### src/rtl/pipe_hazard_ctrl_pkg.sv
// Shared definitions for the pipeline hazard controller.
//   state_t      : sequencer states RUN / MEMWAIT / DRAIN / HALT
//   IFID..MEMWB  : bit positions of the stage registers in stg_en / stg_flush
//   DRAIN_DEPTH  : unfrozen cycles needed to retire older instructions on halt
package pipe_hazard_ctrl_pkg;

  typedef enum logic [1:0] {
    RUN     = 2'd0,
    MEMWAIT = 2'd1,
    DRAIN   = 2'd2,
    HALT    = 2'd3
  } state_t;

  localparam int IFID  = 0;
  localparam int IDEX  = 1;
  localparam int EXMEM = 2;
  localparam int MEMWB = 3;

  localparam int DRAIN_DEPTH = 3;

endpackage

### src/rtl/pipe_hazard_ctrl_if.sv
// Bundle between the core datapath and the hazard controller.
//   master : core side, drives the decode/memory status, receives enables
//   slave  : controller side
// Inputs to the controller: ID register indices and usage flags, ID/EX rd and
// load flag, branch resolution, dmem request/ack, halt request.
// Outputs from the controller: PC/stage enables, flush strobes, halted,
// sticky timeout error and the stall/flush performance counters.
interface pipe_hazard_ctrl_if #(
  parameter int REGW = 5,
  parameter int CNTW = 32
);
  logic [REGW-1:0] id_rs1;
  logic [REGW-1:0] id_rs2;
  logic            id_rs1_used;
  logic            id_rs2_used;
  logic [REGW-1:0] ex_rd;
  logic            ex_memread;
  logic            br_taken;
  logic            dmem_req;
  logic            dmem_ack;
  logic            halt_req;
  logic            pc_en;
  logic [3:0]      stg_en;
  logic [3:0]      stg_flush;
  logic            halted;
  logic            err_timeout;
  logic [CNTW-1:0] stall_cnt;
  logic [CNTW-1:0] flush_cnt;

  modport master (
    output id_rs1, id_rs2, id_rs1_used, id_rs2_used, ex_rd, ex_memread,
           br_taken, dmem_req, dmem_ack, halt_req,
    input  pc_en, stg_en, stg_flush, halted, err_timeout, stall_cnt, flush_cnt
  );

  modport slave (
    input  id_rs1, id_rs2, id_rs1_used, id_rs2_used, ex_rd, ex_memread,
           br_taken, dmem_req, dmem_ack, halt_req,
    output pc_en, stg_en, stg_flush, halted, err_timeout, stall_cnt, flush_cnt
  );
endinterface

### src/rtl/pipe_hazard_ctrl_hazard_detect.sv
// Combinational load-use hazard detection.
//   id_rs1/id_rs2, id_rs*_used : source operands of the instruction in ID
//   ex_rd, ex_memread          : destination and load flag of the ID/EX slot
//   lu                         : ID instruction needs the load result now
// x0 is never a real dependency, so a load targeting x0 never stalls.
module pipe_hazard_ctrl_hazard_detect #(
  parameter int REGW = 5
) (
  input  logic [REGW-1:0] id_rs1,
  input  logic [REGW-1:0] id_rs2,
  input  logic            id_rs1_used,
  input  logic            id_rs2_used,
  input  logic [REGW-1:0] ex_rd,
  input  logic            ex_memread,
  output logic            lu
);

  logic rs1_hit;
  logic rs2_hit;

  assign rs1_hit = id_rs1_used && (id_rs1 == ex_rd);
  assign rs2_hit = id_rs2_used && (id_rs2 == ex_rd);
  assign lu      = ex_memread && (ex_rd != '0) && (rs1_hit || rs2_hit);

endmodule

### src/rtl/pipe_hazard_ctrl.sv
// Pipeline sequencer for the RV32I core: PC and IF/ID, ID/EX, EX/MEM, MEM/WB
// enables and NOP-inject strobes, load-use stalls, taken-branch flushes,
// dmem wait states with timeout, drain-and-halt on ecall/ebreak, and
// stall/flush performance counters.
//   clk   : core clock
//   rst_n : asynchronous active-low reset
//   bus   : controller side of pipe_hazard_ctrl_if (see interface header)
// Enables and strobes are decoded combinationally from the state and the
// current inputs; state, counters and the error flag are registered.
module pipe_hazard_ctrl
  import pipe_hazard_ctrl_pkg::*;
#(
  parameter int REGW    = 5,
  parameter int TIMEOUT = 16,
  parameter int CNTW    = 32
) (
  input  logic              clk,
  input  logic              rst_n,
  pipe_hazard_ctrl_if.slave bus
);

  localparam int WCW = $clog2(TIMEOUT + 1);

  state_t          state;
  logic [WCW-1:0]  wait_cnt;
  logic [1:0]      drain_cnt;
  logic            err_timeout;
  logic [CNTW-1:0] stall_cnt;
  logic [CNTW-1:0] flush_cnt;

  logic            lu;
  logic            mw;
  logic            pc_en;
  logic [3:0]      stg_en;
  logic [3:0]      stg_flush;
  logic            take_br;
  logic            take_halt;
  logic            wait_expired;

  pipe_hazard_ctrl_hazard_detect #(.REGW(REGW)) u_hazard_detect (
    .id_rs1      (bus.id_rs1),
    .id_rs2      (bus.id_rs2),
    .id_rs1_used (bus.id_rs1_used),
    .id_rs2_used (bus.id_rs2_used),
    .ex_rd       (bus.ex_rd),
    .ex_memread  (bus.ex_memread),
    .lu          (lu)
  );

  assign mw = bus.dmem_req && !bus.dmem_ack;

  // This wait cycle would be the TIMEOUT-th consecutive one without an ack.
  assign wait_expired = (wait_cnt == WCW'(TIMEOUT - 1));

  always_comb begin
    pc_en     = 1'b1;
    stg_en    = 4'b1111;
    stg_flush = 4'b0000;
    take_br   = 1'b0;
    take_halt = 1'b0;
    unique case (state)
      RUN, MEMWAIT: begin
        // MEMWAIT stays frozen until ack; once acked it decodes like RUN.
        if ((state == RUN && mw) || (state == MEMWAIT && !bus.dmem_ack)) begin
          pc_en  = 1'b0;
          stg_en = 4'b0000;
        end else if (bus.br_taken) begin
          // Killing IF/ID and ID/EX also removes any load-use dependent and
          // any wrong-path halt request, so neither is honoured here.
          stg_flush[IFID] = 1'b1;
          stg_flush[IDEX] = 1'b1;
          take_br         = 1'b1;
        end else if (lu) begin
          pc_en           = 1'b0;
          stg_en[IFID]    = 1'b0;
          stg_flush[IDEX] = 1'b1;
        end else if (bus.halt_req) begin
          pc_en           = 1'b0;
          stg_flush[IFID] = 1'b1;
          take_halt       = 1'b1;
        end
      end
      DRAIN: begin
        pc_en = 1'b0;
        if (mw) stg_en = 4'b0000;
        else    stg_flush[IFID] = 1'b1;
      end
      HALT: begin
        pc_en  = 1'b0;
        stg_en = 4'b0000;
      end
      default: ;
    endcase
  end

  always_ff @(posedge clk or negedge rst_n) begin
    if (!rst_n) begin
      state       <= RUN;
      wait_cnt    <= '0;
      drain_cnt   <= '0;
      err_timeout <= 1'b0;
      stall_cnt   <= '0;
      flush_cnt   <= '0;
    end else begin
      if (!pc_en && state != HALT) stall_cnt <= stall_cnt + 1'b1;
      if (take_br)                 flush_cnt <= flush_cnt + 1'b1;
      unique case (state)
        RUN: begin
          if (mw) begin
            state    <= MEMWAIT;
            wait_cnt <= WCW'(1);
          end else if (take_halt) begin
            state     <= DRAIN;
            drain_cnt <= '0;
          end
        end
        MEMWAIT: begin
          if (bus.dmem_ack) begin
            wait_cnt  <= '0;
            drain_cnt <= '0;
            state     <= take_halt ? DRAIN : RUN;
          end else if (wait_expired) begin
            err_timeout <= 1'b1;
            state       <= HALT;
          end else begin
            wait_cnt <= wait_cnt + 1'b1;
          end
        end
        DRAIN: begin
          if (mw) begin
            if (wait_expired) begin
              err_timeout <= 1'b1;
              state       <= HALT;
            end else begin
              wait_cnt <= wait_cnt + 1'b1;
            end
          end else begin
            wait_cnt <= '0;
            if (drain_cnt == 2'(DRAIN_DEPTH - 1)) state <= HALT;
            else                                  drain_cnt <= drain_cnt + 1'b1;
          end
        end
        HALT: ;
        default: state <= RUN;
      endcase
    end
  end

  assign bus.pc_en       = pc_en;
  assign bus.stg_en      = stg_en;
  assign bus.stg_flush   = stg_flush;
  assign bus.halted      = (state == HALT);
  assign bus.err_timeout = err_timeout;
  assign bus.stall_cnt   = stall_cnt;
  assign bus.flush_cnt   = flush_cnt;

endmodule

### src/flat_wrapper.sv
// flat-port wrapper written by rule: the top's interface ports become plain ports
module pipe_hazard_ctrl_flat import pipe_hazard_ctrl_pkg::*;
#(
  parameter int REGW    = 5,
  parameter int TIMEOUT = 16,
  parameter int CNTW    = 32
)
  (clk, rst_n, bus_id_rs1, bus_id_rs2, bus_id_rs1_used, bus_id_rs2_used, bus_ex_rd, bus_ex_memread, bus_br_taken, bus_dmem_req, bus_dmem_ack, bus_halt_req, bus_pc_en, bus_stg_en, bus_stg_flush, bus_halted, bus_err_timeout, bus_stall_cnt, bus_flush_cnt);
  pipe_hazard_ctrl_if #(.REGW(REGW), .CNTW(CNTW)) bus_i ();
  input  logic clk;
  input  logic rst_n;
  input wire logic [$bits(bus_i.id_rs1)-1:0] bus_id_rs1;
  input wire logic [$bits(bus_i.id_rs2)-1:0] bus_id_rs2;
  input wire logic [$bits(bus_i.id_rs1_used)-1:0] bus_id_rs1_used;
  input wire logic [$bits(bus_i.id_rs2_used)-1:0] bus_id_rs2_used;
  input wire logic [$bits(bus_i.ex_rd)-1:0] bus_ex_rd;
  input wire logic [$bits(bus_i.ex_memread)-1:0] bus_ex_memread;
  input wire logic [$bits(bus_i.br_taken)-1:0] bus_br_taken;
  input wire logic [$bits(bus_i.dmem_req)-1:0] bus_dmem_req;
  input wire logic [$bits(bus_i.dmem_ack)-1:0] bus_dmem_ack;
  input wire logic [$bits(bus_i.halt_req)-1:0] bus_halt_req;
  output wire logic [$bits(bus_i.pc_en)-1:0] bus_pc_en;
  output wire logic [$bits(bus_i.stg_en)-1:0] bus_stg_en;
  output wire logic [$bits(bus_i.stg_flush)-1:0] bus_stg_flush;
  output wire logic [$bits(bus_i.halted)-1:0] bus_halted;
  output wire logic [$bits(bus_i.err_timeout)-1:0] bus_err_timeout;
  output wire logic [$bits(bus_i.stall_cnt)-1:0] bus_stall_cnt;
  output wire logic [$bits(bus_i.flush_cnt)-1:0] bus_flush_cnt;
  assign bus_i.id_rs1 = bus_id_rs1;
  assign bus_i.id_rs2 = bus_id_rs2;
  assign bus_i.id_rs1_used = bus_id_rs1_used;
  assign bus_i.id_rs2_used = bus_id_rs2_used;
  assign bus_i.ex_rd = bus_ex_rd;
  assign bus_i.ex_memread = bus_ex_memread;
  assign bus_i.br_taken = bus_br_taken;
  assign bus_i.dmem_req = bus_dmem_req;
  assign bus_i.dmem_ack = bus_dmem_ack;
  assign bus_i.halt_req = bus_halt_req;
  assign bus_pc_en = bus_i.pc_en;
  assign bus_stg_en = bus_i.stg_en;
  assign bus_stg_flush = bus_i.stg_flush;
  assign bus_halted = bus_i.halted;
  assign bus_err_timeout = bus_i.err_timeout;
  assign bus_stall_cnt = bus_i.stall_cnt;
  assign bus_flush_cnt = bus_i.flush_cnt;
  pipe_hazard_ctrl #(.REGW(REGW), .TIMEOUT(TIMEOUT), .CNTW(CNTW)) u_core (.clk(clk), .rst_n(rst_n), .bus(bus_i));
endmodule
### config.mk
export PLATFORM = asap7
export DESIGN_NAME = pipe_hazard_ctrl_flat
export DESIGN_NICKNAME = d
export VERILOG_FILES = /design/src/rtl/pipe_hazard_ctrl_pkg.sv /design/src/rtl/pipe_hazard_ctrl_if.sv /design/src/rtl/pipe_hazard_ctrl_hazard_detect.sv /design/src/rtl/pipe_hazard_ctrl.sv /design/src/flat_wrapper.sv
export SDC_FILE = /design/constraint.sdc
export NUM_CORES = 1
export LEC_CHECK = 0
export ABC_AREA = 1
export ABC_CLOCK_PERIOD_IN_PS = 760
export BUFFER_PORTS_ARGS = -buffer_cell BUFx4_ASAP7_75t_R
export CAP_MARGIN = 20
export CORE_AREA = 1 1 14.3 14.5
export CORNER = BC
export CTS_BUF_LIST = BUFx8_ASAP7_75t_R
export CTS_CLUSTER_SIZE = 20
export DETAILED_ROUTE_END_ITERATION = 8
export DIE_AREA = 0 0 15.3 15.5
export HOLD_SLACK_MARGIN = 6.0
export PLACE_DENSITY = 0.74
export SLEW_MARGIN = 20
export SYNTH_ARGS = -nofsm -noshare
export SYNTH_HDL_FRONTEND = slang
export SYNTH_SLANG_ARGS = --single-unit
### constraint.sdc
# times in ps, capacitances in fF
create_clock -name clk -period 760 [get_ports clk]
set_clock_uncertainty 20 [all_clocks]
set_input_delay 152 -clock clk [delete_from_list [all_inputs] [get_ports clk]]
set_output_delay 152 -clock clk [all_outputs]
set_load 2 [all_outputs]
; After elaboration in Yosys (flattened, before gate mapping)
; Cells that the tools add are included.
[word_totals]
ff_bits = 74
out_inout_bits = 75
in_bits = 24
[classes]
reduce_logical = 22
n_addsub = 4
eq_ne = 18
mux = 48
[op_table]
columns = cell, n
row1 = "32-bit by 1-bit adder with 32-bit output, second input constant", 2
row2 = 2-bit two-way mux, 14
row3 = 1-bit two-way mux, 21
row4 = 5-bit two-way mux, 4
row5 = 5-bit case mux with 3 select lines, 1
row6 = "2-bit inequality test, second input constant", 6
row7 = 2-bit case mux with 3 select lines, 2
row8 = 4-bit case mux with 3 select lines, 1
row9 = 5-bit == test, 2
row10 = 1-bit logical AND, 8
row11 = "2-bit == test, second input constant", 3
row12 = "2-bit by 1-bit inequality test with 1-bit output, second input constant", 3
row13 = "3-bit by 1-bit inequality test with 1-bit output, second input constant", 2
row14 = 1-bit case mux with 2 select lines, 3
row15 = 3-bit AND reduction, 2
row16 = 6-bit AND reduction, 1
row17 = "5-bit by 1-bit adder with 5-bit output, second input constant", 1
row18 = "5-bit by 4-bit == test with 1-bit output, second input constant", 1
row19 = 5-bit nonzero test, 1
row20 = 4-bit two-way mux, 1
row21 = 2-bit OR reduction, 2
row22 = 3-bit two-way mux, 1
row23 = 3-bit nonzero test, 1
row24 = "2-bit by 1-bit adder with 2-bit output, second input constant", 1
row25 = 6 further kinds, 8

; Depth between registers and ports, before layout
; Gate-level depths: netlist of the first run.
[depth]
depth_word = 11
depth_mapped = 11
mapped_depth_nobuf = 11

; By module
; A second synthesis of the first run with hierarchy kept.
[unflattened]
cells_unflattened = 604
area_unflattened_um2 = 80.380
[by_module_without_submodules]
columns = mod, instances, seq_area_each_um2, cells_per_inst, area_per_inst_um2
row1 = pipe_hazard_ctrl, 1, 28.052, 581, 77.391
row2 = pipe_hazard_ctrl_hazard_detect, 1, 0.000, 23, 2.989

; Worst setup path after synthesis of the first run
; OpenSTA, ideal clock, no wires.
[synth_timing]
path_type = input to output
start = input port bus_dmem_ack
end = output port bus_stg_flush[0]
arrival_time_ps = 290.3
path_stages = 9
path_buffers = 2
path_slack_ps = 297.7
t_required_ps = 588.0
cell_sequence = INVx2 > NAND2x2 > INVx3 > NOR2x2 > NOR2x2 > NOR2x2 > BUFx6f > BUFx2 > AO221x1
[synth_via]
elab_chain_cells = 6
[synth_lines]
columns = element, line
row1 = from (decl), flat_wrapper.sv:20  ; input wire logic [$bits(bus_i.dmem_ack)-1:0] bus_dmem_ack;
row2 = 1-bit zero test (*), "pipe_hazard_ctrl.sv:50, pipe_hazard_ctrl.sv:64"
row3 = 1-bit logical AND, pipe_hazard_ctrl.sv:50  ; assign mw = bus.dmem_req && !bus.dmem_ack;
row4 = 1-bit logical AND, pipe_hazard_ctrl.sv:64  ; if ((state == RUN && mw) || (state == MEMWAIT && !bus.dmem_ack)) begin
row5 = 1-bit logical OR, pipe_hazard_ctrl.sv:64
row6 = 2-bit two-way mux, pipe_hazard_ctrl.sv:64
row7 = 1-bit case mux with 2 select lines (*), pipe_hazard_ctrl.sv:61  ; unique case (state)
row8 = to (decl), flat_wrapper.sv:24  ; output wire logic [$bits(bus_i.stg_flush)-1:0] bus_stg_flush;
; Every way passes the cells marked *; elsewhere a longest branch is shown, timed or not.

; Final worst setup path of the first run
[layout_timing]
start = input port bus_dmem_ack
end = output port bus_stg_en[0]
[layout_via]
elab_chain_cells = 6
[layout_lines]
columns = element, line
row1 = 1-bit zero test (*), "pipe_hazard_ctrl.sv:50, pipe_hazard_ctrl.sv:64"
row2 = 1-bit logical AND, pipe_hazard_ctrl.sv:50
row3 = 1-bit logical AND, pipe_hazard_ctrl.sv:64
row4 = 1-bit logical OR, pipe_hazard_ctrl.sv:64
row5 = 1-bit two-way mux, pipe_hazard_ctrl.sv:64
row6 = 4-bit case mux with 3 select lines (*), pipe_hazard_ctrl.sv:61
row7 = to (decl), flat_wrapper.sv:23  ; output wire logic [$bits(bus_i.stg_en)-1:0] bus_stg_en;
; Marked as above.

==> flow_metrics.env, run 1 <==
export IMPL_status="completed"
export IMPL_leakagePower_nw=54.22
export IMPL_post_synth_top_count_cell="INVx1"
export IMPL_area_growth_pct=21.73
export IMPL_h_tree_depth=3
export IMPL_synth_distinct_cells=38
export IMPL_fmaxAchievable_mhz=2048
export IMPL_synth_seq_cells=74
export IMPL_synth_seq_area_share_pct=36.08
export IMPL_port_buffers=96
export IMPL_gp_congestion=0.5401
export IMPL_crit_path_start_kind="input pin"
export IMPL_synth_area_leaders="DFFASRHQNx1, XOR2x2, NAND2x1, NOR2x1, OAI21x1"
export IMPL_ys_warn_count=1
export IMPL_grt_start_max_net_pins=75
export IMPL_drv_slew=0
export IMPL_grt_pass1_wl_mm=2.380
export IMPL_synth_simple_area_share_pct=30.70
export IMPL_final_net_count=775
export IMPL_num_vias=5245
export IMPL_cp_cell_sequence="BUFx4 > INVx2 > NAND2x2 > INVx3 > NOR2x2 > NOR2x2 > NOR2x2 > AOI21x1 > NAND2x1 > BUFx4"
export IMPL_crit_slowest_cell="NOR2x2"
export IMPL_seq_area_um2=28.05
export IMPL_p_per_area_nw_per_um2=3017
export IMPL_ant_nets=0
export IMPL_multi_input_area_um2=43.48
export IMPL_clk_path_buf_depth=2
export IMPL_rr_endpoint="u_core.bus.stall_cnt[0]$_DFFE_PN0P_"
export IMPL_rows=49
export IMPL_critPathKind="in -> out"
export IMPL_tightest_slew_ps=167.3
export IMPL_worstSkewPairLatency_ps=41
export IMPL_chipWidth_um=15.30
export IMPL_synthXorXnorAreaFrac_pct=12.60
export IMPL_cp_max_fo=20
export IMPL_drt_initial_drc_count=80
export IMPL_r2r_start="u_core.state[1]$_DFFE_PN0P_"
export IMPL_ioPinCount=99
export IMPL_routed_wl_mm=1.451
export IMPL_crit_required_ps=588
export IMPL_fillers=905
export IMPL_worst_path_largest_cell_delay_ps=34
export IMPL_wl_per_cell_um=1.699
export IMPL_synth_largest_area_cell="DFFASRHQNx1"
export IMPL_synthArstFlopShare_pct=100.0
export IMPL_die_area_um2=237.2
export IMPL_post_drt_via_cell_ratio=6.142
export IMPL_yosys_area_share_adder_pct=0
export IMPL_core_area_um2=175.0
export IMPL_synth_comb_area_leader="simple AND/OR/NAND/NOR gates"
export IMPL_dpl_hpwl_mm=1.152
export IMPL_cts_setup_buffers=0
export IMPL_hold_violations=0
export IMPL_drc=0
export IMPL_fin_setup_tns_ps=0
export IMPL_hold_path_depth=1
export IMPL_post_cts_resized=0
export IMPL_clockRootBuffer="BUFx8"
export IMPL_r2r_cells=8
export IMPL_avgSynthCellArea_um2=0.1336
export IMPL_setup_viol_count_final=0
export IMPL_cp_arrival_ps=316
export IMPL_slew_headroom_pct=47.71
export IMPL_rsz0062_at_grt="false"
export IMPL_tritoncts="done"
export IMPL_start_util_pct=44.42
export IMPL_rrSetupSlack_ps=431
export IMPL_crit_top_cell="NOR2x2"
export IMPL_maxCapViolations=0
export IMPL_drt_pass1_iterations=3
export IMPL_n_antenna_cell=0
export IMPL_grt_remaining_overflow=0
export IMPL_hold_buffers=0
export IMPL_drive_gt1_share_pct=28.04
export IMPL_synth_flop_cell="DFFASRHQNx1"
export IMPL_hp_start="u_core.bus.stall_cnt[22]$_DFFE_PN0P_"
export IMPL_critPathBufInv=4
export IMPL_end_kind="output pin"
export IMPL_path_delay_family="simple AND/OR/NAND/NOR gates"
export IMPL_min_to="u_core.bus.stall_cnt[22]$_DFFE_PN0P_"
export IMPL_final_util_pct=54.08
export IMPL_syn_inst=582
export IMPL_syn_cell_area_um2=77.76
export IMPL_cts_buffers_inserted=9
export IMPL_path_clk_slew_ps=12
export IMPL_finalCritPeriodShare_pct=64.24
export IMPL_cts_sinks=74
export IMPL_synth_top_cell_area_share_pct=36.08
export IMPL_synth_common_cells="INVx1, NAND2x1, DFFASRHQNx1"
export IMPL_final_min_clock_period_ps=488.2
export IMPL_ir_worst_vdd_mv=1.033
export IMPL_synth_compound_area_share_pct=12.62
export IMPL_die_y_um=15.50
export IMPL_grt_usage_pct=7.654
export IMPL_grt_pass1_vias=5155
export IMPL_hold_class="reg -> reg"
worst max-delay path by stage:
stage | start | end | slack (ps) | cells after the start
CTS | bus_dmem_ack | bus_stg_en[0] | 271 | 10
detailed placement | bus_dmem_ack | bus_stg_en[0] | 271 | 10
finish | bus_dmem_ack | bus_stg_en[0] | 272 | 10
floorplan | bus_dmem_ack | bus_stg_flush[0] | 298 | 9
global placement | bus_dmem_ack | bus_stg_en[0] | 272 | 10
global route | bus_dmem_ack | bus_stg_en[0] | 264 | 10
sequential cells by signal (all words and copies together), names as in the netlist:
register                cells
u_core.drain_cnt            2
u_core.wait_cnt             5
u_core.bus.flush_cnt       32
u_core.bus.err_timeout      1
u_core.state                2
u_core.bus.stall_cnt       32
through the flow:
stage / worst slack (ps) / std cells / total power [mW] / area (um2) / hold WS (ps)
after floorplan: 297.7 / 656 / 0.1562 / 80.99 / 16.88
after global placement: 272.4 / 837 / 0.1746 / 92.44 / 17.70
after detailed placement: 271.0 / 838 / 0.1754 / 92.64 / 18.10
after CTS: 270.9 / 854 / 0.2877 / 94.65 / 18.36
after global routing: 264.2 / 854 / 0.2947 / 94.65 / 19.23
final: 271.8 / 854 / 0.2855 / 94.65 / 18.20
final cells by class:
class / count / area share [%]
multi-input combinational: 383 / 45.93
sequential: 74 / 29.64
timing repair buffer: 98 / 10.66
inverter: 109 / 5.114
tie: 76 / 3.512
tap: 98 / 3.019
clock buffer: 9 / 1.664
clock inverter: 7 / 0.4621
kinds of logic (layout without fill, tap and decap cells):
group,count (synthesis),count (layout)
buf+inv,123,223
compound gates,87,87
other cells,2,76
simple gates,235,235
xor+xnor,61,61
flops,74,74
cell usage in the layout (no fill, tap or decap), types with 2 or more instances in the layout:
| cell | instances |
|---|---|
| NOR2x2 | 6 |
| OA21x2 | 6 |
| NOR2x1 | 63 |
| TIEHIx1 | 74 |
| TIELOx1 | 2 |
| XOR2x2 | 59 |
| AND3x1 | 32 |
| AND4x1 | 6 |
| AOI21x1 | 17 |
| INVx2 | 6 |
| NAND2x2 | 5 |
| NOR3x1 | 9 |
| INVx3 | 2 |
| BUFx8 | 9 |
| NAND3x1 | 15 |
| INVx1 | 107 |
| NAND2x1 | 76 |
| NOR3x2 | 2 |
| OR4x1 | 4 |
| DFFASRHQNx1 | 74 |
| OAI21x1 | 46 |
| AO21x1 | 13 |
| AND2x2 | 12 |
| BUFx4 | 96 |
where the power goes:
| part | switching, mW | internal, mW | total [mW] |
|---|---|---|---|
| Sequential | 0.00813 | 0.110 | 0.118 |
| Combinational | 0.0278 | 0.0269 | 0.0548 |
| Clock | 0.0558 | 0.0568 | 0.113 |
layer usage:
layer	global-route usage [%]	wire, um	up-vias
M7	0	0	-
M6	0	0	0
M5	2.154	48	0
M4	2.940	121	60
M3	16.27	754	221
M2	15.87	526	2906
M1	-	-	2058
(Power assumes the default switching activity.)
==> inputs of run 2 (changes only) <==
Settings changed: ABC_CLOCK_PERIOD_IN_PS 760 to 460.
Clock period 760 ps to 460 ps, I/O delays scaled along.
==> flow_metrics.env, run 2 (synthesized netlist as in run 1, its figures left out) <==
export IMPL_status="completed"
export IMPL_fmaxAchievable_mhz=2703
export IMPL_final_util_pct=53.99
export IMPL_grt_remaining_overflow=0
export IMPL_tritoncts="done"
export IMPL_core_area_um2=175.0
export IMPL_rsz0062_at_grt="false"
export IMPL_post_cts_resized=0
export IMPL_start_util_pct=44.42
export IMPL_wl_per_cell_um=1.673
export IMPL_path_clk_slew_ps=11
export IMPL_rows=49
export IMPL_tightest_slew_ps=153.0
export IMPL_grt_pass1_vias=5229
export IMPL_critPathKind="in -> out"
export IMPL_p_per_area_nw_per_um2=5008
export IMPL_m2Wirelength_um=518
export IMPL_crit_top_cell="NOR2x2"
export IMPL_cts_buffers_inserted=9
export IMPL_cts_setup_buffers=0
export IMPL_hold_class="reg -> reg"
export IMPL_h_tree_depth=3
export IMPL_drive_gt1_share_pct=27.76
export IMPL_pre_cts_ws_ps=89.91
export IMPL_drt_pass1_iterations=3
export IMPL_setup_slack_ps=89.99
export IMPL_n_antenna_cell=0
export IMPL_wl_m4_um=120
export IMPL_final_min_clock_period_ps=370.0
export IMPL_hp_start="u_core.bus.stall_cnt[22]$_DFFE_PN0P_"
export IMPL_dpl_hpwl_mm=1.136
export IMPL_ioPinCount=99
export IMPL_end_kind="output pin"
export IMPL_fin_cells=851
export IMPL_num_vias=5211
export IMPL_maxCapViolations=0
export IMPL_cp_max_fo=20
export IMPL_rrSetupSlack_ps=162
export IMPL_chipWidth_um=15.30
export IMPL_crit_required_ps=348
export IMPL_ir_worst_vdd_mv=1.898
export IMPL_r2r_start="u_core.state[1]$_DFFE_PN0P_"
export IMPL_hold_buffers=0
export IMPL_routed_wl_m3_um=735
export IMPL_area_growth_pct=21.53
export IMPL_numPlacedInstances=837
export IMPL_cts_sinks=74
export IMPL_reg_largest_list="u_core.bus.flush_cnt: 32 flops, u_core.bus.stall_cnt: 32 flops, u_core.wait_cnt: 5 flops"
export IMPL_path_delay_family="simple AND/OR/NAND/NOR gates"
export IMPL_crit_path_start_kind="input pin"
export IMPL_r2r_cells=9
export IMPL_fin_setup_tns_ps=0
export IMPL_worst_path_largest_cell_delay_ps=35
export IMPL_grt_start_max_net_pins=75
export IMPL_final_cell_mix="INVx1, BUFx4, NAND2x1"
export IMPL_min_to="u_core.bus.stall_cnt[22]$_DFFE_PN0P_"
export IMPL_slew_headroom_pct=52.18
export IMPL_drc=0
export IMPL_dpl_instance_area_um2=92.50
export IMPL_finalCritPeriodShare_pct=80.44
export IMPL_clockRootBuffer="BUFx8"
export IMPL_leakagePower_nw=54.07
export IMPL_hold_violations=0
export IMPL_routed_wl_mm=1.424
export IMPL_cp_cell_sequence="BUFx4 > INVx2 > NAND2x2 > INVx3 > NOR2x2 > NOR2x2 > NOR2x2 > AOI21x1 > NAND2x1 > BUFx4"
export IMPL_grt_pass1_wl_mm=2.393
export IMPL_hold_path_depth=1
export IMPL_setup_viol_count_final=0
export IMPL_crit_slowest_cell="NOR2x2"
export IMPL_clk_path_buf_depth=2
export IMPL_drv_slew=0
export IMPL_grt_usage_pct=7.604
export IMPL_port_buffers=96
export IMPL_die_area_um2=237.2
export IMPL_drt_initial_drc_count=94
export IMPL_worstSkewPairLatency_ps=42
export IMPL_fin_area_um2=94.49
export IMPL_post_drt_via_cell_ratio=6.123
export IMPL_final_common_cell="INVx1"
export IMPL_fillers=932
export IMPL_final_net_count=774
export IMPL_critPathBufInv=4
export IMPL_gp_congestion=0.5403
export IMPL_cp_arrival_ps=258
export IMPL_die_y_um=15.50
export IMPL_ant_nets=0
export IMPL_rr_endpoint="u_core.bus.flush_cnt[13]$_DFFE_PN0P_"
## run 2: worst max path at each step
stage                  from          endpoint  slack (ps)  cells past startpoint
3_5_place_dp   bus_dmem_ack     bus_stg_en[0]          90                     10
6_report       bus_dmem_ack     bus_stg_en[0]          90                     10
2_1_floorplan  bus_dmem_ack  bus_stg_flush[0]         118                      9
3_3_place_gp   bus_dmem_ack     bus_stg_en[0]          92                     10
5_1_grt        bus_dmem_ack     bus_stg_en[0]          83                     10
4_1_cts        bus_dmem_ack     bus_stg_en[0]          90                     10
## run 2: worst reg2reg max path, delay by kind of cell (launching register included)
kind          cells  stage delay [ps]
flops             1               61
simple gates      8              188
xor+xnor          1               16
## run 2: stage by stage
stage	hold WS, ps	power [mW]
finish	19.20	0.4732
global route	20.67	0.4886
CTS	19.40	0.4772
detailed placement	19.13	0.2898
global placement	17.66	0.2885
floorplan	16.88	0.2581
## run 2: cell type report
cell class | instances | area, um2 | area share, %
tie | 76 | 3.324 | 3.518
tap | 98 | 2.858 | 3.024
multi-input combinational | 383 | 43.48 | 46.01
sequential | 74 | 28.05 | 29.69
inverter | 109 | 4.841 | 5.123
timing repair buffer | 97 | 9.944 | 10.52
clock buffer | 10 | 1.750 | 1.852
clock inverter | 4 | 0.2479 | 0.2623
## run 2: routing by layer
layer | global-route usage [%] | part of all wire [%] | up-vias
M1 | - | - | 2054
M2 | 15.92 | 36 | 2870
M3 | 16.01 | 52 | 227
M4 | 2.940 | 8.4 | 60
M5 | 2.171 | 3.5 | 0
M6 | 0 | 0 | 0
M7 | 0 | 0 | -
## run 2: power breakdown
part	internal (mW)	switching (mW)
clock network	0.101	0.0864
registers	0.182	0.0133
logic	0.0445	0.0460
==> inputs of run 3 (changes only) <==
Settings changed: ABC_CLOCK_PERIOD_IN_PS 460 to 334, PLACE_DENSITY 0.74 to 0.76.
Clock period 460 ps to 334 ps, I/O delays scaled along.
==> flow_metrics.env, run 3 (synthesized netlist as in run 1, its figures left out) <==
export IMPL_hold_buffers=0
export IMPL_gp_congestion=0.5481
export IMPL_drt_initial_drc_count=152
export IMPL_ir_worst_vdd_mv=2.649
export IMPL_cp_max_fo=6
export IMPL_reg_largest_list="u_core.bus.flush_cnt: 32 flops, u_core.bus.stall_cnt: 32 flops, u_core.wait_cnt: 5 flops"
export IMPL_final_common_cell="INVx1"
export IMPL_clockRootBuffer="BUFx8"
export IMPL_fillers=898
export IMPL_num_vias=5196
export IMPL_dpl_hpwl_mm=1.162
export IMPL_p_per_area_nw_per_um2=6999
export IMPL_drc=0
export IMPL_hold_class="reg -> reg"
export IMPL_grt_pass1_vias=5206
export IMPL_cp_arrival_ps=224
export IMPL_crit_required_ps=247
export IMPL_wl_per_cell_um=1.702
export IMPL_cts_buffers_inserted=9
export IMPL_clk_path_buf_depth=2
export IMPL_cp_cell_sequence="NAND2x2 > NOR2x2 > NOR2x2 > NOR2x1 > AO221x1 > BUFx4"
export IMPL_rrSetupSlack_ps=56
export IMPL_port_buffers=96
export IMPL_final_cell_mix="INVx1, BUFx4, NAND2x1"
export IMPL_die_y_um=15.50
export IMPL_worst_path_largest_cell_delay_ps=61
export IMPL_post_cts_resized=0
export IMPL_area_growth_pct=22.00
export IMPL_grt_remaining_overflow=0
export IMPL_grt_start_max_net_pins=75
export IMPL_start_util_pct=44.42
export IMPL_post_drt_via_cell_ratio=6.070
export IMPL_crit_end="bus_stg_flush[0]"
export IMPL_critPathLaunch="u_core.state[1]$_DFFE_PN0P_"
export IMPL_setup_viol_count_final=0
export IMPL_h_tree_depth=3
export IMPL_drv_slew=0
export IMPL_crit_top_cell="NOR2x2"
export IMPL_p_sw_mw=0.2091
export IMPL_r2r_cells=9
export IMPL_rr_endpoint="u_core.bus.flush_cnt[26]$_DFFE_PN0P_"
export IMPL_chipWidth_um=15.30
export IMPL_worstSkewPairLatency_ps=42
export IMPL_tritoncts="done"
export IMPL_final_util_pct=54.19
export IMPL_routed_wl_mm=1.457
export IMPL_grt_pass1_wl_mm=2.415
export IMPL_final_min_clock_period_ps=311.0
export IMPL_fin_setup_tns_ps=0
export IMPL_ant_nets=0
export IMPL_grt_usage_pct=7.765
export IMPL_final_net_count=777
export IMPL_drive_gt1_share_pct=28.10
export IMPL_rows=49
export IMPL_p_sw_share_pct=31.50
export IMPL_core_area_um2=175.0
export IMPL_drt_pass1_iterations=3
export IMPL_n_antenna_cell=0
export IMPL_crit_slowest_cell="DFFASRHQNx1"
export IMPL_fmaxAchievable_mhz=3215
export IMPL_die_area_um2=237.2
export IMPL_fin_area_um2=94.86
export IMPL_dpl_instance_area_um2=92.70
export IMPL_hold_violations=0
export IMPL_clkPwrFrac_pct=40.7
export IMPL_tightest_slew_ps=163.8
export IMPL_rsz0062_at_grt="false"
export IMPL_power_frac_seq_pct=40.2
export IMPL_critPathKind="reg -> out"
export IMPL_crit_path_start_kind="register"
export IMPL_finalCritPeriodShare_pct=93.11
export IMPL_r2r_start="u_core.state[0]$_DFFE_PN0P_"
export IMPL_cts_setup_buffers=0
export IMPL_ioPinCount=99
export IMPL_cts_sinks=74
export IMPL_status="completed"
export IMPL_power_frac_comb_pct=19.1
export IMPL_leakagePower_nw=54.35
export IMPL_slew_headroom_pct=48.81
export IMPL_maxCapViolations=0
export IMPL_p_int_mw=0.4548
export IMPL_end_kind="output pin"
export IMPL_path_clk_slew_ps=12
-- run 3: changes by cell type in the layout (fill, tap and decap cells not counted), sizes merged --
cell  change
INV       +2
BUF       +3
-- run 3: worst min-delay path by stage --
stage | start | endpoint | slack, ps | cells after the start
final | u_core.bus.stall_cnt[10]$_DFFE_PN0P_ | u_core.bus.stall_cnt[10]$_DFFE_PN0P_ | 18 | 1
after global placement | u_core.bus.stall_cnt[22]$_DFFE_PN0P_ | u_core.bus.stall_cnt[22]$_DFFE_PN0P_ | 18 | 1
after global routing | u_core.bus.stall_cnt[10]$_DFFE_PN0P_ | u_core.bus.stall_cnt[10]$_DFFE_PN0P_ | 20 | 1
after detailed placement | u_core.bus.stall_cnt[10]$_DFFE_PN0P_ | u_core.bus.stall_cnt[10]$_DFFE_PN0P_ | 18 | 1
after floorplan | u_core.bus.stall_cnt[22]$_DFFE_PN0P_ | u_core.bus.stall_cnt[22]$_DFFE_PN0P_ | 17 | 1
after CTS | u_core.bus.stall_cnt[10]$_DFFE_PN0P_ | u_core.bus.stall_cnt[10]$_DFFE_PN0P_ | 19 | 1
-- run 3: cell type report --
cell class	count	area (um2)	share of cell area, %
tie cells	76	3.324	3.504
well taps	98	2.858	3.013
inverters	109	4.841	5.103
repair buffers	100	10.15	10.70
multi-input cells	383	43.48	45.83
clock inverters	6	0.4082	0.4304
clock buffers	10	1.750	1.844
flip-flops and latches	74	28.05	29.57
-- run 3: stage by stage --
stage          setup slack, ps  hold slack (ps)  power (mW)  instances
5_1_grt                  12.90            19.71      0.6869        856
2_1_floorplan            42.06            16.88      0.3554        656
3_3_place_gp             34.36            17.66      0.3976        840
3_5_place_dp             32.50            18.27      0.3996        840
4_1_cts                  20.26            18.52      0.6694        856
6_report                 23.00            18.23      0.6639        856
-- run 3: metal layers --
layer  wire, um  GRT usage (%)  share of wire, %
M7            0              0                 0
M6            0              0                 0
M5           56          2.410               3.8
M4          112          2.973               7.7
M3          759          16.46                52
M2          528          15.95                36
-- run 3: power groups by stage --
stage	logic, mW	registers (mW)	clock network, mW
after CTS	0.127	0.267	0.275
after global placement	0.126	0.272	0
final	0.127	0.267	0.270
after floorplan	0.0858	0.270	0
after detailed placement	0.127	0.273	0
after global routing	0.133	0.268	0.286
-- run 3: critical path: cells and delay by family (launching register included) --
| kind | cells | cell delay, ps |
|---|---|---|
| AO/OA/AOI/OAI | 1 | 25 |
| buffers and inverters | 1 | 20 |
| flip-flops | 1 | 61 |
| AND/OR/NAND/NOR | 4 | 76 |
